This run uses the ASAP7 PDK with modified .lib files. The gates' delay, capacitance and power values were changed, so the results differ from those of the original ASAP7. The other PDK files (.lef, .gds, wire RC) are unchanged.

**config.mk**
```make
export PLATFORM = asap7
export DESIGN_NAME = sobel_stream_ctrl
export DESIGN_NICKNAME = d
export VERILOG_FILES = /design/src/rtl/sobel_pkg.sv /design/src/rtl/sobel_xy_counter.sv /design/src/rtl/sobel_stream_ctrl.sv
export SDC_FILE = /design/constraint.sdc
export NUM_CORES = 1
export LEC_CHECK = 0
export BUFFER_PORTS_ARGS = -buffer_cell BUFx2_ASAP7_75t_R
export CAP_MARGIN = 20
export CORE_ASPECT_RATIO = 1.4
export CORE_MARGIN = 1.5
export CORE_UTILIZATION = 34
export CORNER = TC
export CTS_BUF_LIST = BUFx16f_ASAP7_75t_R
export CTS_CLUSTER_DIAMETER = 20
export CTS_CLUSTER_SIZE = 28
export DETAILED_ROUTE_END_ITERATION = 8
export SLEW_MARGIN = 20
export SYNTH_ARGS = -nofsm -noshare
export SYNTH_HDL_FRONTEND = slang
export SYNTH_SLANG_ARGS = --single-unit
export TC_NLDM_LIB_FILES = /design/modified/asap7sc7p5t_AO_RVT_TT_nldm_211120.lib /design/modified/asap7sc7p5t_INVBUF_RVT_TT_nldm_220122.lib /design/modified/asap7sc7p5t_OA_RVT_TT_nldm_211120.lib /design/modified/asap7sc7p5t_SIMPLE_RVT_TT_nldm_211120.lib /design/modified/asap7sc7p5t_SEQ_RVT_TT_nldm_220123.lib
```
**constraint.sdc**
```tcl
# times in ps, capacitances in fF
create_clock -name iCLK -period 540 [get_ports iCLK]
set_clock_uncertainty 20 [all_clocks]
set_input_delay 54 -clock iCLK [delete_from_list [all_inputs] [get_ports iCLK]]
set_output_delay 54 -clock iCLK [all_outputs]
set_load 5 [all_outputs]
```
**src/rtl/sobel_pkg.sv**
```systemverilog
// Shared types and defaults for the Sobel stream sequencer.
// Frame geometry defaults, FSM/mode enums and the filter-select helper.
package sobel_pkg;

    localparam int H_ACT_DEF = 640;
    localparam int V_ACT_DEF = 480;
    localparam int DW_DEF    = 12;
    localparam int COORD_W   = 10;

    typedef logic [COORD_W-1:0] coord_t;

    typedef enum logic [1:0] {
        IDLE   = 2'd0,
        ARM    = 2'd1,
        STREAM = 2'd2,
        FLUSH  = 2'd3
    } ctrl_st_t;

    typedef enum logic [1:0] {
        MODE_V   = 2'd0,
        MODE_H   = 2'd1,
        MODE_ALT = 2'd2
    } sobel_mode_t;

    // Both 2'b10 and 2'b11 select the per-frame alternating filter.
    function automatic logic filterFor(input logic [1:0] mode, input logic toggle);
        logic sel;
        case (mode)
            MODE_V:  sel = 1'b0;
            MODE_H:  sel = 1'b1;
            default: sel = toggle;
        endcase
        return sel;
    endfunction

endpackage

```
**src/rtl/sobel_xy_counter.sv**
```systemverilog
// Raster X/Y position counter; X wraps at the line end, Y only runs forward so
// flush pixels land on rows past the frame. A clear returns it to (0,0).
module sobel_xy_counter
    import sobel_pkg::*;
#(
    parameter int H_ACT = H_ACT_DEF,
    parameter int V_ACT = V_ACT_DEF
) (
    input  logic       iCLK,
    input  logic       iRST,
    input  logic       iEn,
    input  logic       iClr,
    output logic [9:0] oX,
    output logic [9:0] oY,
    output logic       oXLast,
    output logic       oYLast
);

    localparam coord_t X_LAST = coord_t'(H_ACT - 1);
    localparam coord_t Y_LAST = coord_t'(V_ACT - 1);

    coord_t xCnt_r;
    coord_t yCnt_r;

    // Advance position on enable; clear has priority so a frame restarts at (0,0).
    always_ff @(posedge iCLK or negedge iRST) begin
        if (!iRST) begin
            xCnt_r <= '0;
            yCnt_r <= '0;
        end else if (iClr) begin
            xCnt_r <= '0;
            yCnt_r <= '0;
        end else if (iEn) begin
            if (xCnt_r == X_LAST) begin
                xCnt_r <= '0;
                yCnt_r <= yCnt_r + 10'd1;
            end else begin
                xCnt_r <= xCnt_r + 10'd1;
                yCnt_r <= yCnt_r;
            end
        end else begin
            xCnt_r <= xCnt_r;
            yCnt_r <= yCnt_r;
        end
    end

    assign oX     = xCnt_r;
    assign oY     = yCnt_r;
    assign oXLast = (xCnt_r == X_LAST);
    assign oYLast = (yCnt_r == Y_LAST);

endmodule

```
**src/rtl/sobel_stream_ctrl.sv**
```systemverilog
// Sequencer in front of the 3x3 Sobel stage: tags pixels with X/Y, latches the
// filter at frame start, and flushes the line buffer with zero pixels after each frame.
module sobel_stream_ctrl
    import sobel_pkg::*;
#(
    parameter int H_ACT     = H_ACT_DEF,
    parameter int V_ACT     = V_ACT_DEF,
    parameter int FLUSH_LEN = H_ACT + 1,
    parameter int DW        = DW_DEF
) (
    input  logic          iCLK,
    input  logic          iRST,
    input  logic          iDVAL,
    input  logic [DW-1:0] iGRAY,
    input  logic [1:0]    iMODE,
    input  logic          iSTART,
    output logic          oREADY,
    output logic          oDVAL,
    output logic [DW-1:0] oGRAY,
    output logic [9:0]    oX,
    output logic [9:0]    oY,
    output logic          oFILTER,
    output logic          oFRAME_START,
    output logic          oFRAME_DONE,
    output logic [15:0]   oFRAME_CNT,
    output logic          oOVERRUN
);

    localparam logic [10:0] FLUSH_LAST = 11'(FLUSH_LEN - 1);

    ctrl_st_t      state_r;
    logic          ready_r;
    logic          dval_r;
    logic [DW-1:0] gray_r;
    coord_t        x_r;
    coord_t        y_r;
    logic          filter_r;
    logic          toggle_r;
    logic          frameStart_r;
    logic          frameDone_r;
    logic [15:0]   frameCnt_r;
    logic          overrun_r;
    logic [10:0]   flushCnt_r;

    coord_t cntX_s;
    coord_t cntY_s;
    logic   xLast_s;
    logic   yLast_s;
    logic   accept_s;
    logic   lastPix_s;
    logic   flushLast_s;
    logic   cntEn_s;
    logic   cntClr_s;

    // ready_r always mirrors "state is ARM or STREAM", so accept is a flop-only decode.
    assign accept_s    = iDVAL & ready_r;
    assign lastPix_s   = xLast_s & yLast_s;
    assign flushLast_s = (flushCnt_r == FLUSH_LAST);
    assign cntEn_s     = accept_s | (state_r == FLUSH);
    assign cntClr_s    = (state_r == FLUSH) & flushLast_s;

    sobel_xy_counter #(
        .H_ACT (H_ACT),
        .V_ACT (V_ACT)
    ) uXyCnt (
        .iCLK   (iCLK),
        .iRST   (iRST),
        .iEn    (cntEn_s),
        .iClr   (cntClr_s),
        .oX     (cntX_s),
        .oY     (cntY_s),
        .oXLast (xLast_s),
        .oYLast (yLast_s)
    );

    // Frame sequencer with registered pixel outputs, filter latch and frame counter.
    always_ff @(posedge iCLK or negedge iRST) begin
        if (!iRST) begin
            state_r      <= IDLE;
            ready_r      <= 1'b0;
            dval_r       <= 1'b0;
            gray_r       <= {DW{1'b0}};
            x_r          <= '0;
            y_r          <= '0;
            filter_r     <= 1'b0;
            toggle_r     <= 1'b0;
            frameStart_r <= 1'b0;
            frameDone_r  <= 1'b0;
            frameCnt_r   <= 16'd0;
            flushCnt_r   <= 11'd0;
        end else begin
            dval_r       <= 1'b0;
            frameStart_r <= 1'b0;
            frameDone_r  <= 1'b0;
            case (state_r)
                IDLE: begin
                    if (iSTART) begin
                        state_r <= ARM;
                        ready_r <= 1'b1;
                    end else begin
                        state_r <= IDLE;
                        ready_r <= 1'b0;
                    end
                end
                ARM: begin
                    if (accept_s) begin
                        dval_r       <= 1'b1;
                        gray_r       <= iGRAY;
                        x_r          <= cntX_s;
                        y_r          <= cntY_s;
                        frameStart_r <= 1'b1;
                        filter_r     <= filterFor(iMODE, toggle_r);
                        toggle_r     <= iMODE[1] ? ~toggle_r : toggle_r;
                        state_r      <= lastPix_s ? FLUSH : STREAM;
                        ready_r      <= ~lastPix_s;
                    end else begin
                        state_r <= ARM;
                        ready_r <= 1'b1;
                    end
                end
                STREAM: begin
                    if (accept_s) begin
                        dval_r  <= 1'b1;
                        gray_r  <= iGRAY;
                        x_r     <= cntX_s;
                        y_r     <= cntY_s;
                        state_r <= lastPix_s ? FLUSH : STREAM;
                        ready_r <= ~lastPix_s;
                    end else begin
                        state_r <= STREAM;
                        ready_r <= 1'b1;
                    end
                end
                FLUSH: begin
                    dval_r <= 1'b1;
                    gray_r <= {DW{1'b0}};
                    x_r    <= cntX_s;
                    y_r    <= cntY_s;
                    if (flushLast_s) begin
                        frameDone_r <= 1'b1;
                        frameCnt_r  <= frameCnt_r + 16'd1;
                        flushCnt_r  <= 11'd0;
                        state_r     <= ARM;
                        ready_r     <= 1'b1;
                    end else begin
                        flushCnt_r <= flushCnt_r + 11'd1;
                        state_r    <= FLUSH;
                        ready_r    <= 1'b0;
                    end
                end
                default: begin
                    state_r <= IDLE;
                    ready_r <= 1'b0;
                end
            endcase
        end
    end

    // Sticky overrun: a pixel offered while stalled wins over a same-cycle iSTART clear.
    always_ff @(posedge iCLK or negedge iRST) begin
        if (!iRST) begin
            overrun_r <= 1'b0;
        end else if (iDVAL & ~ready_r) begin
            overrun_r <= 1'b1;
        end else if (iSTART) begin
            overrun_r <= 1'b0;
        end else begin
            overrun_r <= overrun_r;
        end
    end

    assign oREADY       = ready_r;
    assign oDVAL        = dval_r;
    assign oGRAY        = gray_r;
    assign oX           = x_r;
    assign oY           = y_r;
    assign oFILTER      = filter_r;
    assign oFRAME_START = frameStart_r;
    assign oFRAME_DONE  = frameDone_r;
    assign oFRAME_CNT   = frameCnt_r;
    assign oOVERRUN     = overrun_r;

endmodule

```
**asap7_excerpts/config.mk**
```make
# Excerpt of asap7/config.mk
# A value set with ?= is a default, which the design's own settings replace.
export DONT_USE_CELLS          = *x1p*_ASAP7* *xp*_ASAP7*
export DONT_USE_CELLS          += SDF* ICG*
export IO_PLACER_H             ?= M4
export IO_PLACER_V             ?= M5
export MIN_ROUTING_LAYER       ?= M2
export MIN_CLK_ROUTING_LAYER   ?= M4
export MAX_ROUTING_LAYER       ?= M7
```
**asap7_excerpts/tech.lef**
```lef
# Excerpt of asap7/lef/asap7_tech_1x_201209.lef
LAYER M1
  TYPE ROUTING ;
  DIRECTION VERTICAL ;
  PITCH 0.036 ;
  WIDTH 0.018 ;
END M1
LAYER M2
  TYPE ROUTING ;
  DIRECTION HORIZONTAL ;
  WIDTH 0.018 ;
  PITCH 0.045 0.036 ;
END M2
LAYER M3
  TYPE ROUTING ;
  DIRECTION VERTICAL ;
  PITCH 0.036 ;
  WIDTH 0.018 ;
END M3
LAYER M4
  TYPE ROUTING ;
  DIRECTION HORIZONTAL ;
  PITCH 0.048 ;
  WIDTH 0.024 ;
END M4
LAYER M5
  TYPE ROUTING ;
  DIRECTION VERTICAL ;
  PITCH 0.048 ;
  WIDTH 0.024 ;
END M5
LAYER M6
  TYPE ROUTING ;
  DIRECTION HORIZONTAL ;
  PITCH 0.064 ;
  WIDTH 0.032 ;
END M6
LAYER M7
  TYPE ROUTING ;
  DIRECTION VERTICAL ;
  PITCH 0.064 ;
  WIDTH 0.032 ;
  TYPE ROUTING ;
  DIRECTION VERTICAL ;
END M7
# Excerpt of asap7/lef/asap7sc7p5t_28_R_1x_220121a.lef
SITE asap7sc7p5t
  CLASS CORE ;
  SIZE 0.054 BY 0.270 ;
END asap7sc7p5t
```
**asap7_excerpts/setRC.tcl**
```tcl
# Excerpt of asap7/setRC.tcl
# kohm/um and fF/um, for estimates until the routed wires are extracted.
set_layer_rc -layer M2 -resistance 4.62311E-02 -capacitance 1.84542E-01
set_layer_rc -layer M3 -resistance 3.63251E-02 -capacitance 1.53955E-01
set_layer_rc -layer M4 -resistance 2.03083E-02 -capacitance 1.89434E-01
set_layer_rc -layer M5 -resistance 1.93005E-02 -capacitance 1.71593E-01
set_layer_rc -layer M6 -resistance 1.18619E-02 -capacitance 1.76146E-01
set_layer_rc -layer M7 -resistance 1.25311E-02 -capacitance 1.47030E-01
set_wire_rc -signal -resistance 3.23151E-02 -capacitance 1.73323E-01
set_wire_rc -clock -resistance 5.13971E-02 -capacitance 1.44549E-01
```
**asap7_excerpts/modified/cells.lib**
```liberty
/* modified .lib (not the original values) */
/* Excerpt of the modified library that the flow read. It holds, for a selection of cell families,
   the type with the most instances after synthesis (run 1). Some cells of the worst setup path
   after layout (run 1) are included. Delay tables are given for some arcs of that path, cut to the
   rows and columns near its slews and loads. Where several tables fit an arc's edges, the slowest
   sets its delay; tables that set no delay on this path are left out. The other tables are samples,
   cut to their first index points. Units and nominal conditions, the same in each file, are given
   once. Everything else is left out. */
/* /design/modified/asap7sc7p5t_AO_RVT_TT_nldm_211120.lib (modified) */
library (asap7sc7p5t_AO_RVT_TT_nldm_211120) {
  delay_model : table_lookup;
  capacitive_load_unit (1,ff);
  leakage_power_unit : "1pW";
  time_unit : "1ps";
  voltage_unit : "1V";
  nom_voltage : 0.7;
  lu_table_template (delay_template_7x7_x1) {
    variable_1 : input_net_transition;
    variable_2 : total_output_net_capacitance;
  }
  cell (AO21x1_ASAP7_75t_R) {
    area : 0.08748;
    pin (Y) {
      direction : output;
      function : "(A1 * A2) + (B)";
      timing () {
        related_pin : "B";
        timing_sense : positive_unate;
        timing_type : combinational;
        when : "(!A1 * A2)";
        cell_rise (delay_template_7x7_x1) {
          index_1 ("20, 40, 80");
          index_2 ("0.72, 1.44");
          values ( \
            "30.8666, 36.0438", \
            "37.7914, 43.0508", \
            "47.1952, 52.5853" \
          );
        }
      }
    }
    pin (A1) {
      direction : input;
      capacitance : 0.489302;
    }
    pin (A2) {
      direction : input;
      capacitance : 0.501618;
    }
    pin (B) {
      direction : input;
      capacitance : 0.502249;
    }
  }
  cell (AO32x1_ASAP7_75t_R) {
    area : 0.11664;
    leakage_power () {
      value : 185.559;
    }
    pin (Y) {
      direction : output;
      function : "(A1 * A2 * A3) + (B1 * B2)";
    }
    pin (A1) {
      direction : input;
      capacitance : 0.442111;
    }
    pin (A2) {
      direction : input;
      capacitance : 0.366847;
    }
    pin (A3) {
      direction : input;
      capacitance : 0.409488;
    }
    pin (B1) {
      direction : input;
      capacitance : 0.389885;
    }
    pin (B2) {
      direction : input;
      capacitance : 0.352997;
    }
  }
}
/* /design/modified/asap7sc7p5t_INVBUF_RVT_TT_nldm_220122.lib (modified) */
library (asap7sc7p5t_INVBUF_RVT_TT_nldm_211120) {
  lu_table_template (delay_template_7x7_x1) {
    variable_1 : input_net_transition;
    variable_2 : total_output_net_capacitance;
  }
  power_lut_template (power_template_7x7_x1) {
    variable_1 : input_transition_time;
    variable_2 : total_output_net_capacitance;
  }
  cell (BUFx2_ASAP7_75t_R) {
    area : 0.0729;
    leakage_power () {
      value : 289.223;
    }
    pin (Y) {
      direction : output;
      function : "A";
    }
    pin (A) {
      direction : input;
      capacitance : 0.544965;
    }
  }
  cell (BUFx6f_ASAP7_75t_R) {
    area : 0.1458;
    pin (Y) {
      direction : output;
      function : "A";
      timing () {
        related_pin : "A";
        timing_sense : positive_unate;
        timing_type : combinational;
        cell_rise (delay_template_7x7_x1) {
          index_1 ("80, 160, 320");
          index_2 ("11.52, 23.04");
          values ( \
            "41.1588, 49.7076", \
            "51.238, 59.8152", \
            "64.3493, 73.1927" \
          );
        }
      }
    }
    pin (A) {
      direction : input;
      capacitance : 1.22693;
    }
  }
  cell (INVx1_ASAP7_75t_R) {
    area : 0.04374;
    leakage_power () {
      value : 109.991;
    }
    pin (Y) {
      direction : output;
      function : "!A";
      timing () {
        related_pin : "A";
        timing_sense : negative_unate;
        timing_type : combinational;
        cell_rise (delay_template_7x7_x1) {
          index_1 ("5, 10, 20");
          index_2 ("0.72, 1.44, 2.88");
          values ( \
            "6.35458, 9.05395, 14.3295", \
            "8.00341, 10.6866, 15.9279", \
            "10.6657, 14.0471, 19.4714" \
          );
        }
      }
      internal_power () {
        related_pin : "A";
        rise_power (power_template_7x7_x1) {
          index_1 ("5, 10");
          index_2 ("0.72, 1.44");
          values ( \
            "0.0765929, 0.0785969", \
            "0.0732293, 0.0751199" \
          );
        }
      }
    }
    pin (A) {
      direction : input;
      capacitance : 0.564134;
    }
  }
}
/* /design/modified/asap7sc7p5t_OA_RVT_TT_nldm_211120.lib (modified) */
library (asap7sc7p5t_OA_RVT_TT_nldm_211120) {
  lu_table_template (delay_template_7x7_x1) {
    variable_1 : input_net_transition;
    variable_2 : total_output_net_capacitance;
  }
  cell (OA21x2_ASAP7_75t_R) {
    area : 0.10206;
    leakage_power () {
      value : 264.955;
    }
    pin (Y) {
      direction : output;
      function : "(A1 * B) + (A2 * B)";
      timing () {
        related_pin : "A1";
        timing_sense : positive_unate;
        timing_type : combinational;
        cell_rise (delay_template_7x7_x1) {
          index_1 ("5, 10");
          index_2 ("1.44, 2.88");
          values ( \
            "28.6075, 33.6093", \
            "30.6702, 35.6686" \
          );
        }
      }
    }
    pin (A1) {
      direction : input;
      capacitance : 0.582418;
    }
    pin (A2) {
      direction : input;
      capacitance : 0.614136;
    }
    pin (B) {
      direction : input;
      capacitance : 0.601287;
    }
  }
}
/* /design/modified/asap7sc7p5t_SIMPLE_RVT_TT_nldm_211120.lib (modified) */
library (asap7sc7p5t_SIMPLE_RVT_TT_nldm_211120) {
  lu_table_template (delay_template_7x7_x1) {
    variable_1 : input_net_transition;
    variable_2 : total_output_net_capacitance;
  }
  power_lut_template (power_template_7x7_x1) {
    variable_1 : input_transition_time;
    variable_2 : total_output_net_capacitance;
  }
  cell (AND2x2_ASAP7_75t_R) {
    area : 0.08748;
    leakage_power () {
      value : 191.726;
    }
    pin (Y) {
      direction : output;
      function : "(A * B)";
    }
    pin (A) {
      direction : input;
      capacitance : 0.44466;
    }
    pin (B) {
      direction : input;
      capacitance : 0.484216;
    }
  }
  cell (AND5x1_ASAP7_75t_R) {
    area : 0.11664;
    pin (Y) {
      direction : output;
      function : "(A * B * C * D * E)";
      timing () {
        related_pin : "B";
        timing_sense : positive_unate;
        timing_type : combinational;
        cell_rise (delay_template_7x7_x1) {
          index_1 ("10, 20, 40");
          index_2 ("5.76, 11.52, 23.04");
          values ( \
            "96.7918, 135.847, 211.643", \
            "100.524, 139.589, 215.427", \
            "107.889, 146.976, 222.804" \
          );
        }
      }
      timing () {
        related_pin : "E";
        timing_sense : positive_unate;
        timing_type : combinational;
        cell_fall (delay_template_7x7_x1) {
          index_1 ("20, 40");
          index_2 ("5.76, 11.52");
          values ( \
            "74.9053, 106.317", \
            "86.4774, 117.901" \
          );
        }
      }
    }
    pin (A) {
      direction : input;
      capacitance : 0.474218;
    }
    pin (B) {
      direction : input;
      capacitance : 0.430249;
    }
    pin (C) {
      direction : input;
      capacitance : 0.429395;
    }
    pin (D) {
      direction : input;
      capacitance : 0.430719;
    }
    pin (E) {
      direction : input;
      capacitance : 0.464622;
    }
  }
  cell (MAJx2_ASAP7_75t_R) {
    area : 0.13122;
    leakage_power () {
      value : 298.894;
    }
    pin (Y) {
      direction : output;
      function : "(A * B) + (A * C) + (B * C)";
      timing () {
        related_pin : "A";
        timing_sense : positive_unate;
        timing_type : combinational;
        cell_rise (delay_template_7x7_x1) {
          index_1 ("5, 10, 20");
          index_2 ("1.44, 2.88, 5.76");
          values ( \
            "22.2426, 26.1895, 32.891", \
            "23.7567, 27.6958, 34.3969", \
            "27.0768, 31.0005, 37.7008" \
          );
        }
      }
    }
    pin (A) {
      direction : input;
      capacitance : 0.723118;
    }
    pin (B) {
      direction : input;
      capacitance : 1.36453;
    }
    pin (C) {
      direction : input;
      capacitance : 1.1604;
    }
  }
  cell (NAND2x1_ASAP7_75t_R) {
    area : 0.08748;
    leakage_power () {
      value : 217.14;
    }
    pin (Y) {
      direction : output;
      function : "(!A) + (!B)";
    }
    pin (A) {
      direction : input;
      capacitance : 1.02979;
    }
    pin (B) {
      direction : input;
      capacitance : 1.02994;
    }
  }
  cell (NAND3x1_ASAP7_75t_R) {
    area : 0.16038;
    pin (Y) {
      direction : output;
      function : "(!A) + (!B) + (!C)";
      timing () {
        related_pin : "A";
        timing_sense : negative_unate;
        timing_type : combinational;
        cell_rise (delay_template_7x7_x1) {
          index_1 ("10, 20, 40");
          index_2 ("11.52, 23.04, 46.08");
          values ( \
            "66.6399, 121.73, 231.76", \
            "70.9075, 126.156, 236.122", \
            "79.8385, 135.086, 244.847" \
          );
        }
      }
    }
    pin (A) {
      direction : input;
      capacitance : 1.34532;
    }
    pin (B) {
      direction : input;
      capacitance : 1.31074;
    }
    pin (C) {
      direction : input;
      capacitance : 1.25632;
    }
  }
  cell (NOR2x1_ASAP7_75t_R) {
    area : 0.08748;
    leakage_power () {
      value : 109.144;
    }
    pin (Y) {
      direction : output;
      function : "(!A * !B)";
      timing () {
        related_pin : "B";
        timing_sense : negative_unate;
        timing_type : combinational;
        cell_fall (delay_template_7x7_x1) {
          index_1 ("40, 80, 160, 320");
          index_2 ("0.72, 1.44");
          values ( \
            "18.4867, 23.685", \
            "24.428, 31.4122", \
            "32.64, 42.1702", \
            "44.0025, 56.972" \
          );
        }
      }
    }
    pin (A) {
      direction : input;
      capacitance : 1.22166;
    }
    pin (B) {
      direction : input;
      capacitance : 1.24096;
    }
  }
  cell (OR4x1_ASAP7_75t_R) {
    area : 0.10206;
    leakage_power () {
      value : 124.358;
    }
    pin (Y) {
      direction : output;
      function : "(A) + (B) + (C) + (D)";
      timing () {
        related_pin : "A";
        timing_sense : positive_unate;
        timing_type : combinational;
        cell_rise (delay_template_7x7_x1) {
          index_1 ("5, 10");
          index_2 ("0.72, 1.44, 2.88");
          values ( \
            "16.0608, 19.709, 26.6384", \
            "18.0778, 21.7087, 28.6445" \
          );
        }
      }
    }
    pin (A) {
      direction : input;
      capacitance : 0.542519;
    }
    pin (B) {
      direction : input;
      capacitance : 0.502188;
    }
    pin (C) {
      direction : input;
      capacitance : 0.498477;
    }
    pin (D) {
      direction : input;
      capacitance : 0.516181;
    }
  }
  cell (TIEHIx1_ASAP7_75t_R) {
    area : 0.04374;
    leakage_power () {
      value : 1.35909;
    }
    pin (H) {
      direction : output;
      function : "1";
    }
  }
  cell (XNOR2x2_ASAP7_75t_R) {
    area : 0.16038;
    leakage_power () {
      value : 553.497;
    }
    pin (Y) {
      direction : output;
      function : "(A * B) + (!A * !B)";
      timing () {
        related_pin : "A";
        timing_sense : positive_unate;
        timing_type : combinational;
        when : "B";
        cell_rise (delay_template_7x7_x1) {
          index_1 ("5, 10");
          index_2 ("1.44, 2.88");
          values ( \
            "35.5271, 41.5228", \
            "37.4003, 43.3952" \
          );
        }
      }
      internal_power () {
        related_pin : "B";
        when : "!A";
        rise_power (power_template_7x7_x1) {
          index_1 ("5, 10");
          index_2 ("1.44, 2.88, 5.76");
          values ( \
            "0.523969, 0.532356, 0.540597", \
            "0.519733, 0.527772, 0.535712" \
          );
        }
      }
    }
    pin (A) {
      direction : input;
      capacitance : 1.21582;
    }
    pin (B) {
      direction : input;
      capacitance : 1.17544;
    }
  }
}
/* /design/modified/asap7sc7p5t_SEQ_RVT_TT_nldm_220123.lib (modified) */
library (asap7sc7p5t_SEQ_RVT_TT_nldm_220123) {
  lu_table_template (delay_template_7x7) {
    variable_1 : input_net_transition;
    variable_2 : total_output_net_capacitance;
  }
  power_lut_template (passive_power_template_7x1) {
    variable_1 : input_transition_time;
  }
  cell (DFFASRHQNx1_ASAP7_75t_R) {
    area : 0.37908;
    leakage_power () {
      value : 542.483;
    }
    pin (QN) {
      direction : output;
      function : "IQN";
      timing () {
        related_pin : "CLK";
        timing_sense : non_unate;
        timing_type : rising_edge;
        cell_rise (delay_template_7x7) {
          index_1 ("10, 20, 40");
          index_2 ("5.76, 11.52");
          values ( \
            "77.6049, 100.912", \
            "80.8291, 104.156", \
            "86.1841, 109.488" \
          );
        }
      }
    }
    pin (CLK) {
      direction : input;
      capacitance : 0.518447;
      internal_power () {
        when : "(!D * !RESETN * !SETN * !QN)";
        rise_power (passive_power_template_7x1) {
          index_1 ("5, 10");
          values ( \
            "0.18157, 0.179593" \
          );
        }
      }
    }
    pin (D) {
      direction : input;
      capacitance : 0.62908;
    }
    pin (RESETN) {
      direction : input;
      capacitance : 0.828565;
    }
    pin (SETN) {
      direction : input;
      capacitance : 1.20898;
    }
    ff (IQN,IQNN) {
      clear : "!SETN";
      clocked_on : "CLK";
      next_state : "!D";
      preset : "!RESETN";
    }
  }
}
```
(results with the modified .lib)
### Use of the excerpt's cells after synthesis (run 1)

Cells by type:

| cell type | count | area of all instances (µm²) |
|---|---|---|
| DFFASRHQNx1 | 88 | 33.359 |
| INVx1 | 70 | 3.062 |
| NAND2x1 | 29 | 2.537 |
| OA21x2 | 26 | 2.654 |
| BUFx2 | 26 | 1.895 |
| XNOR2x2 | 18 | 2.887 |
| OR4x1 | 16 | 1.633 |
| AND2x2 | 15 | 1.312 |
| AO32x1 | 12 | 1.400 |
| AO21x1 | 7 | 0.612 |
| NOR2x1 | 7 | 0.612 |
| AND5x1 | 3 | 0.350 |
| NAND3x1 | 1 | 0.160 |
| MAJx2 | 1 | 0.131 |
| TIEHIx1 | 1 | 0.044 |
| other types (19) | 84 | 9.287 |
| all cells | 404 | 61.936 |

### Slew, load and delay along the final worst setup path (run 1)

With extracted wires. A load is pins plus wire; the timer also models wire resistance, so a delay can differ from the table's value at that load.

| start of the path | value |
|---|---|
| kind | register -> register |
| launch clock arrival | 53.2 ps |

Arcs:

| cell type | pins | edge in and out | wire delay to the input (ps) | slew at the input (ps) | load (fF) | cell delay (ps) |
|---|---|---|---|---|---|---|
| DFFASRHQNx1 | CLK to QN | rise to rise | 0.0 | 13.5 | 9.45 | 93.2 |
| NOR2x1 | B to Y | rise to fall | 1.1 | 94.2 | 1.27 | 31.6 |
| AND5x1 | E to Y | fall to fall | 0.1 | 34.5 | 1.53 | 60.1 |
| NAND3x1 | A to Y | fall to rise | 0.1 | 24.4 | 14.07 | 82.8 |
| BUFx6f | A to Y | rise to rise | 5.3 | 173.3 | 15.87 | 54.3 |
| AND5x1 | B to Y | rise to rise | 3.7 | 36.4 | 0.59 | 71.5 |
| AO21x1 | B to Y | rise to rise | 0.0 | 27.8 | 0.68 | 33.3 |

| at the end point | value |
|---|---|
| arrival time | 490.1 ps |
| required time | 551.5 ps |
| setup slack | 61.3 ps |

(results with the modified .lib)
==> flow_summary.ini, run 1 <==
[critical_path]
crit_chain = NOR2x1 -> AND5x1 -> NAND3x1 -> BUFx6f -> AND5x1 -> AO21x1
worst_setup_path_startpoint = state_r[0]
cp_slowest_cell = DFFASRHQNx1
timing.setup.critical_path_class = register to register
critPathMaxFanout = 23
cp.required_ps = 551
timing.critical_path.mode_cell = AND5x1
cp.arrival_ps = 490
regToRegStartpoint = state_r[0]
register_to_register_setup_slack_ps = 61
cpPeakStageDelay_ps = 93
worst_setup_path_end_kind = register
crit_path_start_kind = register

[timing]
layout_worst_path_cycle_share = 0.8865
finalSetupTns_ps = 0
timing.final.hold_violations = 3
setup_violations = 0
finalMaxSlewViolations = 0
worstMarginPinSlew_ps = 181.0
slew_headroom = 0.4344
rsz0062_at_grt = false
fin_hold_ws_ps = -3.808
achievable-frequency_mhz = 2089
timing.final.crit_period_ps = 478.7

[global_routing]
grt_pass1_wl_um = 1857
grt.overflow.total = 0
pin_count_of_the_biggest_net_entering_global_routing = 46
grt_pass1_vias = 3816
track_usage = 0.05156

[synthesis]
ys_seq_area_frac = 0.5386
average_cell_area_after_synthesis_um2 = 0.1533
postSynthCellCount = 404
syn-cell-area_um2 = 61.94
yosys_warnings = 1
post_synth_num_cell_types = 34
yosys_register_bits = 88

[routing]
vias_per_cell = 5.933
wl_per_cell_um = 1.689
finalWirelength_um = 1128
drt.antenna.violating_nets = 0
drtIter0Drc = 120
vias = 3963
total_iterations_of_the_first_detailed_routing_run = 3
drt_drc_violations_left = 0

[floorplan]
pin_count = 72
start_util = 0.3471
die-area_um2 = 273.3
die_width_um = 14.41
core_area_um2 = 178.4
die_h_um = 18.97
std_cell_rows = 58

[pwr]
power_mw = 0.5835
power_switching_mw = 0.2580
max-vdd-ir-drop_v = 0.001930
sw_frac_of_total = 0.4422
p_comb_frac = 0.371
p_per_area_nw_per_um2 = 7664
power_frac_seq = 0.302
power.internal_mw = 0.3254
clockPowerShare = 0.327
leakage_nw = 101.9

[layout]
final_area_um2 = 76.14
final_core_utilization = 0.4267
flow.area_growth_from_synthesis_pct = 22.93
antenna_cells_inserted = 0
final_cell_mix = 88 x DFFASRHQNx1, 88 x TIEHIx1, 71 x INVx1
drive_above_1_share = 0.3043
nets = 565

[placement]
placed_area_um2 = 72.51
io_buffers = 71
gp_congestion = 0.5105
dp_hpwl_um = 831.3

[clock_network]
cts_repair_resize_count = 0
clock-root-buffer = BUFx16f
cts_inserted_buffers = 9
clkLatencyLatePin_ps = 53
clock_tree.buffer_depth = 2
cts_setup_buffers = 0
tritoncts_clock_tree = done
cts.sinks = 88
cts.htree.levels = 3
cts_hold_buffers = 0
worst_setup_hold_path_clk_slew_ps = 14

[worst_hold_path]
holdCritPathClass = primary input to asynchronous set/reset pin

[outcome]
run_status = finished with violations
failing_checks = negative hold slack

[flow_run]
max-cap-violations = 0
-- layout make-up --
cell class | count | area (um2)
Fill cell | 912 | 102.3
Sequential cell | 88 | 33.36
Clock inverter | 7 | 0.7436
Tie cell | 88 | 3.849
Inverter | 71 | 3.120
Clock buffer | 9 | 2.887
Tap cell | 116 | 3.383
Multi-Input combinational cell | 215 | 23.23
Timing Repair Buffer | 74 | 5.570
-- final timing paths --
path                                  end  cells after the start
max                          uXyCnt.oY[0]                      6
min                        oFRAME_CNT[10]                      1
max reg2reg                  uXyCnt.oY[0]                      6
min reg2reg                oFRAME_CNT[15]                      2
max in group asynchronous    uXyCnt.oX[0]                      2
min in group iCLK               oGRAY[11]                      2
-- cell families after synthesis --
logic type               Yosys count  share of synthesized area
AND/OR/NAND/NOR                  124                     0.1909
adder cells (fa/ha/maj)            1                   0.002119
AO/OA/AOI/OAI                     61                     0.1064
buffers and inverters            100                    0.08569
other                              1                  0.0007062
XOR/XNOR                          29                    0.07556
flip-flops                        88                     0.5386
-- through the flow --
step / std cells / setup WS, ps
5_1_grt: 668 / 46.02
3_3_place_gp: 652 / 68.53
4_1_cts: 668 / 67.20
3_5_place_dp: 652 / 65.84
6_report: 668 / 61.31
2_1_floorplan: 491 / 165.3
-- worst max-delay path: cells and delay by family (launching register included) --
family	cells	cell delay, ps
AO/OA/AOI/OAI	1	33
flip-flops	1	93
AND/OR/NAND/NOR	4	246
buffers and inverters	1	54
-- synth_stat cells --
| cell | number | area share |
|---|---|---|
| BUFx2 | 26 | 0.031 |
| AND2x2 | 15 | 0.021 |
| MAJx2 | 1 | 0.0021 |
| BUFx3 | 2 | 0.0028 |
| XNOR2x1 | 2 | 0.0056 |
| OA211x2 | 2 | 0.0038 |
| INVx1 | 70 | 0.049 |
| NOR3x1 | 2 | 0.0052 |
| INVx2 | 1 | 0.00094 |
| OAI21x1 | 8 | 0.015 |
| OR4x1 | 16 | 0.026 |
| BUFx4f | 1 | 0.0019 |
| XNOR2x2 | 18 | 0.047 |
| OR3x2 | 1 | 0.0016 |
| AND4x1 | 7 | 0.012 |
| OR2x2 | 4 | 0.0056 |
| AO32x1 | 12 | 0.023 |
| TIEHIx1 | 1 | 0.00071 |
| AOI21x1 | 3 | 0.0056 |
| NAND3x1 | 1 | 0.0026 |
| OR3x1 | 16 | 0.023 |
| AO22x1 | 1 | 0.0021 |
| NOR2x1 | 7 | 0.0099 |
| NOR2x2 | 1 | 0.0024 |
| OA21x2 | 26 | 0.043 |
| AO21x1 | 7 | 0.0099 |
| AND3x1 | 13 | 0.018 |
| DFFASRHQNx1 | 88 | 0.54 |
| OR5x1 | 9 | 0.017 |
| XOR2x2 | 9 | 0.023 |
| AND5x1 | 3 | 0.0056 |
| AOI211x1 | 1 | 0.0028 |
| NAND2x1 | 29 | 0.041 |
| AO21x2 | 1 | 0.0016 |
-- per-layer routing --
layer / up-vias / track usage / part of all wire / routed length, um
M7: - / 0 / 0 / 0
M6: 0 / 0 / 0 / 0
M5: 0 / 0.02368 / 0.052 / 59
M4: 64 / 0.01262 / 0.043 / 48
M3: 140 / 0.1132 / 0.55 / 619
M2: 2245 / 0.1009 / 0.36 / 401
M1: 1514 / - / - / -
-- power by group through the flow --
| stage | clock (mW) | sequential (mW) | combinational [mW] |
|---|---|---|---|
| 6_report | 0.191 | 0.176 | 0.216 |
| 3_5_place_dp | 0 | 0.179 | 0.218 |
| 3_3_place_gp | 0 | 0.178 | 0.216 |
| 4_1_cts | 0.194 | 0.177 | 0.218 |
| 5_1_grt | 0.200 | 0.179 | 0.229 |
| 2_1_floorplan | 0 | 0.169 | 0.185 |
-- flip-flops by register name, indices dropped and copies added, names as in the netlist --
register      cells
oFRAME_CNT       16
oGRAY            12
flushCnt_r       11
oX               10
oY               10
uXyCnt.oX        10
uXyCnt.oY        10
state_r           2
oDVAL             1
oFILTER           1
oFRAME_DONE       1
oFRAME_START      1
oOVERRUN          1
oREADY            1
toggle_r          1
(Power assumes the default switching activity.)
==> inputs of run 2 (changes only) <==
--- a/config.mk
+++ b/config.mk
@@ -7,7 +7,6 @@
 export LEC_CHECK = 0
 export BUFFER_PORTS_ARGS = -buffer_cell BUFx2_ASAP7_75t_R
 export CAP_MARGIN = 20
-export CORE_ASPECT_RATIO = 1.4
 export CORE_MARGIN = 1.5
 export CORE_UTILIZATION = 34
 export CORNER = TC
(results with the modified .lib)
==> run 2 against run 1 <==
  * The run now ends clean
  * Highest routed layer unchanged
  * Non-clock buffer count grew 1
  * Combinational power is essentially flat
  * Largest power group unchanged
  * Clock power is essentially flat
==> flow_summary.ini, run 2 (synthesis gave the netlist of run 1 again) <==
[clock_network]
clkLatencyLatePin_ps = 52
cts.htree.levels = 3
clock_tree.buffer_depth = 2
cts.sinks = 88
cts_repair_resize_count = 0
tritoncts_clock_tree = done
cts_hold_buffers = 0
cts_inserted_buffers = 9
clock-root-buffer = BUFx16f
cts_setup_buffers = 0
worst_setup_hold_path_clk_slew_ps = 13

[critical_path]
cp.arrival_ps = 448
cp.required_ps = 554
crit-reg2reg-capture = oFRAME_CNT[10]
worst_r2r_path_depth = 6
cp_slowest_cell = DFFASRHQNx1
crit_path_start_kind = register
register_to_register_setup_slack_ps = 106
worst_setup_path_startpoint = state_r[0]
crit_chain = NOR2x1 -> AND5x1 -> NAND3x1 -> BUFx3 -> OR5x1 -> XNOR2x2
critPathMaxFanout = 12
timing.setup.critical_path_class = register to register
regToRegStartpoint = state_r[0]
worst_setup_path_end_kind = register
endpoint = oFRAME_CNT[10]
cpPeakStageDelay_ps = 93

[timing]
rsz0062_at_grt = false
layout_worst_path_cycle_share = 0.8041
achievable-frequency_mhz = 2303
slew_headroom = 0.2901
worst_slack_ps = 105.8
timing.final.crit_period_ps = 434.2
finalMaxSlewViolations = 0
finalSetupTns_ps = 0
setup_violations = 0
timing.final.hold_violations = 0
worstMarginPinSlew_ps = 227.2

[layout]
antenna_cells_inserted = 0
finalNonFillerCells = 651
drive_above_1_share = 0.3074
flow.area_growth_from_synthesis_pct = 21.82
register_area_um2 = 33.36
layout_fillers = 906
area_of_combinational_cells_with_multiple_inputs_um2 = 23.23
largest_register_ffs = 16
final_area_um2 = 75.45
final_cell_mix = 88 x DFFASRHQNx1, 88 x TIEHIx1, 70 x INVx1, 70 x BUFx2, 29 x NAND2x1
nets = 566

[global_routing]
grt.overflow.total = 0
grt_pass1_wl_um = 1796
pin_count_of_the_biggest_net_entering_global_routing = 64
track_usage = 0.05064
grt_pass1_vias = 3769

[placement]
io_buffers = 71
gp_congestion = 0.5196
dpl.cell_count = 635
dp_hpwl_um = 800.2
placed_area_um2 = 72.01
place_ws_ps = 103.6

[pwr]
max-vdd-ir-drop_v = 0.002072
power_mw = 0.5823
leakage_nw = 102.2
p_per_area_nw_per_um2 = 7718

[routing]
drt.antenna.violating_nets = 0
finalWirelength_um = 1095
total_iterations_of_the_first_detailed_routing_run = 2
drt_drc_violations_left = 0
wl_per_cell_um = 1.682
vias = 4023
drtIter0Drc = 57
vias_per_cell = 6.180

[floorplan]
start_util = 0.3482
die-area_um2 = 272.1
die_h_um = 16.50
core_area_um2 = 177.9
pin_count = 72
die_width_um = 16.50
std_cell_rows = 49

[outcome]
run_status = finished, final reports clean

[worst_hold_path]
holdCritPathClass = primary input to asynchronous set/reset pin

[flow_run]
max-cap-violations = 0
## run 2: how the worst min path moves through the flow
stage / endpoint / start / cells past startpoint
after floorplan: flushCnt_r[0] / iRST / 0
after global placement: oFRAME_CNT[12] / oFRAME_CNT[12] / 1
after detailed placement: oFRAME_CNT[12] / oFRAME_CNT[12] / 1
after CTS: oGRAY[7] / iGRAY[7] / 2
after global routing: oGRAY[6] / iGRAY[6] / 2
final: oGRAY[6] / iRST / 1
## run 2: final cells by class
cell class | count | share of cell area
inverters | 71 | 0.04135
repair buffers | 75 | 0.07420
tie cells | 88 | 0.05101
flip-flops and latches | 88 | 0.4421
multi-input cells | 215 | 0.3078
clock buffers | 9 | 0.03826
clock inverters | 7 | 0.007343
well taps | 98 | 0.03787
## run 2: routing by layer
layer / share of wire / global-route usage / wire length, um / vias up
M7: 0 / 0 / 0 / -
M6: 0 / 0 / 0 / 0
M5: 0.062 / 0.01979 / 68 / 0
M4: 0.073 / 0.01532 / 80 / 64
M3: 0.48 / 0.1013 / 531 / 181
M2: 0.38 / 0.1114 / 415 / 2260
M1: - / - / - / 1518
## run 2: report_power, final
| part | internal [mW] | switching [mW] | total [mW] |
|---|---|---|---|
| clock | 0.105 | 0.0855 | 0.191 |
| combinational | 0.0797 | 0.135 | 0.215 |
| sequential | 0.141 | 0.0362 | 0.177 |
| total | 0.325 | 0.257 | 0.582 |
## run 2: critical path: cells and delay by family (launching register included)
kind | cells | cell delay, ps
DFF | 1 | 93
and+or+nand+nor | 4 | 206
buffers and inverters | 1 | 42
xor gates and xnor gates | 1 | 51
## run 2: stage by stage
stage / hold slack [ps] / utilization
after floorplan: 13.68 / -
after global placement: 48.72 / 0.4048
after detailed placement: 49.54 / 0.4048
after CTS: 21.27 / 0.4241
after global routing: 22.28 / 0.4241
final: 21.00 / 0.4241
==> inputs of run 3 (changes only) <==
==> constraint.sdc (replaced) <==
# times in ps, capacitances in fF
create_clock -name iCLK -period 370 [get_ports iCLK]
set_clock_uncertainty 20 [all_clocks]
set_input_delay 37 -clock iCLK [delete_from_list [all_inputs] [get_ports iCLK]]
set_output_delay 37 -clock iCLK [all_outputs]
set_load 5 [all_outputs]
(results with the modified .lib)
==> run 3 against run 2 <==
  * The run now ends with negative setup slack unresolved
  * Sequential share of layout area fell by 2.6 points
  * Worst hold slack got worse by 15 ps
  * Non-clock buffer count rose by 47
  * Sequential power rose by 33%
  * First-iteration DRC count rose by 81%
  * Largest cell class unchanged
  * Largest power group unchanged
==> flow_summary.ini, run 3 (synthesis gave the netlist of run 1 again) <==
[floorplan]
start_util = 0.3482
std_cell_rows = 49
die_width_um = 16.50
core_area_um2 = 177.9
pin_count = 72
die_h_um = 16.50
die-area_um2 = 272.1

[layout]
final_core_utilization = 0.4502
largest_register_ffs = 16
nets = 613
antenna_cells_inserted = 0
drive_above_1_share = 0.3606
final_area_um2 = 80.09
final_cell_mix = 88 x DFFASRHQNx1, 88 x TIEHIx1, 74 x BUFx2
flow.area_growth_from_synthesis_pct = 29.31

[routing]
finalWirelength_um = 1155
total_iterations_of_the_first_detailed_routing_run = 4
drt.antenna.violating_nets = 0
vias = 4151
vias_per_cell = 5.956
wl_per_cell_um = 1.657
drt_drc_violations_left = 0
drtIter0Drc = 103

[global_routing]
pin_count_of_the_biggest_net_entering_global_routing = 59
track_usage = 0.05346
grt_pass1_wl_um = 1883
grt_pass1_vias = 4027
grt.overflow.total = 0

[pwr]
leakage_nw = 120.5
p_per_area_nw_per_um2 = 11040
power_mw = 0.8844
power_frac_seq = 0.266
clockPowerShare = 0.307
power_switching_mw = 0.3806
p_comb_frac = 0.426
power.internal_mw = 0.5037
sw_frac_of_total = 0.4304
max-vdd-ir-drop_v = 0.002981

[clock_network]
cts_inserted_buffers = 9
clock-root-buffer = BUFx16f
worst_setup_hold_path_clk_slew_ps = 13
cts.htree.levels = 3
clock_tree.buffer_depth = 2
tritoncts_clock_tree = done
cts.sinks = 88
clkLatencyLatePin_ps = 53

[critical_path]
register_to_register_setup_slack_ps = -7
crit_path_start_kind = register
worst_setup_path_startpoint = uXyCnt.oY[0]
cpPeakStageDelay_ps = 76
critPathMaxFanout = 4
worst_setup_path_end_kind = register
timing.critical_path.mode_cell = OR5x1
crit-reg2reg-capture = state_r[0]
cp_slowest_cell = OR5x1
cp.required_ps = 377
cp.arrival_ps = 384
worst_r2r_path_depth = 5
regToRegStartpoint = uXyCnt.oY[0]
timing.setup.critical_path_class = register to register
crit_chain = OR5x1 -> OR5x1 -> OR5x1 -> AND3x1 -> AOI211x1

[timing]
setup_violations = 1
achievable-frequency_mhz = 2651
rsz0062_at_grt = true
worst_slack_ps = -7.236
timing.final.crit_period_ps = 377.2
worstMarginPinSlew_ps = 184.3
finalMaxSlewViolations = 0
slew_headroom = 0.4241
timing.final.hold_violations = 0
layout_worst_path_cycle_share = 1.020

[outcome]
failing_checks = negative setup slack
run_status = finished with violations

[placement]
placed_area_um2 = 75.51
io_buffers = 71
place_ws_ps = -2.559
dp_hpwl_um = 877.6
gp_congestion = 0.5142

[worst_hold_path]
min_path_cells = 2
worst_hold_path.endpoint = oGRAY[5]
holdCritPathClass = primary input to register
hold_path.startpoint = iGRAY[5]

[flow_run]
max-cap-violations = 0
==> run 3: cell count changes in the layout (fill, tap and decap cells not counted), moves of 3 or more <==
cell / previous run / this run
BUFx2: 70 / 74
BUFx3: 4 / 41
BUFx6f: 1 / 6
INVx3: 4 / 0
INVx4: 3 / 0
==> run 3: critical path: cells and delay by family, from the launching register on <==
family             cells  cell delay, ps
AOI/OAI and AO/OA      1              30
and+or+nand+nor        4             244
DFF                    1              57
==> run 3: worst max-delay path by stage <==
stage / end / slack [ps] / cells after the start
after floorplan: uXyCnt.oY[2] / -2 / 5
after global placement: oREADY / 3 / 5
after detailed placement: state_r[0] / -3 / 5
after CTS: state_r[0] / -5 / 5
after global routing: state_r[0] / -20 / 5
final: state_r[0] / -7 / 5
==> run 3: power groups by stage <==
| stage | logic (mW) | registers, mW | clock network, mW |
|---|---|---|---|
| global placement | 0.374 | 0.237 | 0 |
| CTS | 0.379 | 0.235 | 0.275 |
| detailed placement | 0.378 | 0.238 | 0 |
| finish | 0.377 | 0.236 | 0.272 |
| global route | 0.399 | 0.239 | 0.285 |
| floorplan | 0.271 | 0.247 | 0 |
==> run 3: through the flow <==
step,hold WS [ps],setup TNS (ps),instances
2_1_floorplan,-3.316,-7.585,491
3_3_place_gp,36.13,0,671
3_5_place_dp,35.94,-3.916,671
4_1_cts,3.672,-5.397,692
5_1_grt,3.714,-40.18,697
6_report,5.933,-7.236,697
==> run 3: final cells by class <==
cell class | instances | area (um2)
flip-flops and latches | 88 | 33.36
inverters | 71 | 3.120
fillers | 896 | 97.80
tie cells | 88 | 3.849
clock inverters | 6 | 0.4082
clock buffers | 9 | 2.887
well taps | 98 | 2.858
multi-input cells | 215 | 23.63
repair buffers | 122 | 9.973
==> run 3: what timing repair did <==
item                                   4_1_cts  5_1_grt
setup buffers                                3        4
endpoints found under the hold margin       30        0
gates cloned                                 0        1
hold buffers                                 3        0
resized for setup                            0        7
pin swaps                                    6       13
setup endpoints to repair                    3       14
==> run 3: per-layer routing <==
| layer | track usage | up-vias | wire length [um] |
|---|---|---|---|
| M1 | - | 1610 | - |
| M2 | 0.1114 | 2304 | 423 |
| M3 | 0.1098 | 173 | 584 |
| M4 | 0.01810 | 64 | 83 |
| M5 | 0.02190 | 0 | 63 |
| M6 | 0 | 0 | 0 |
| M7 | 0 | - | 0 |
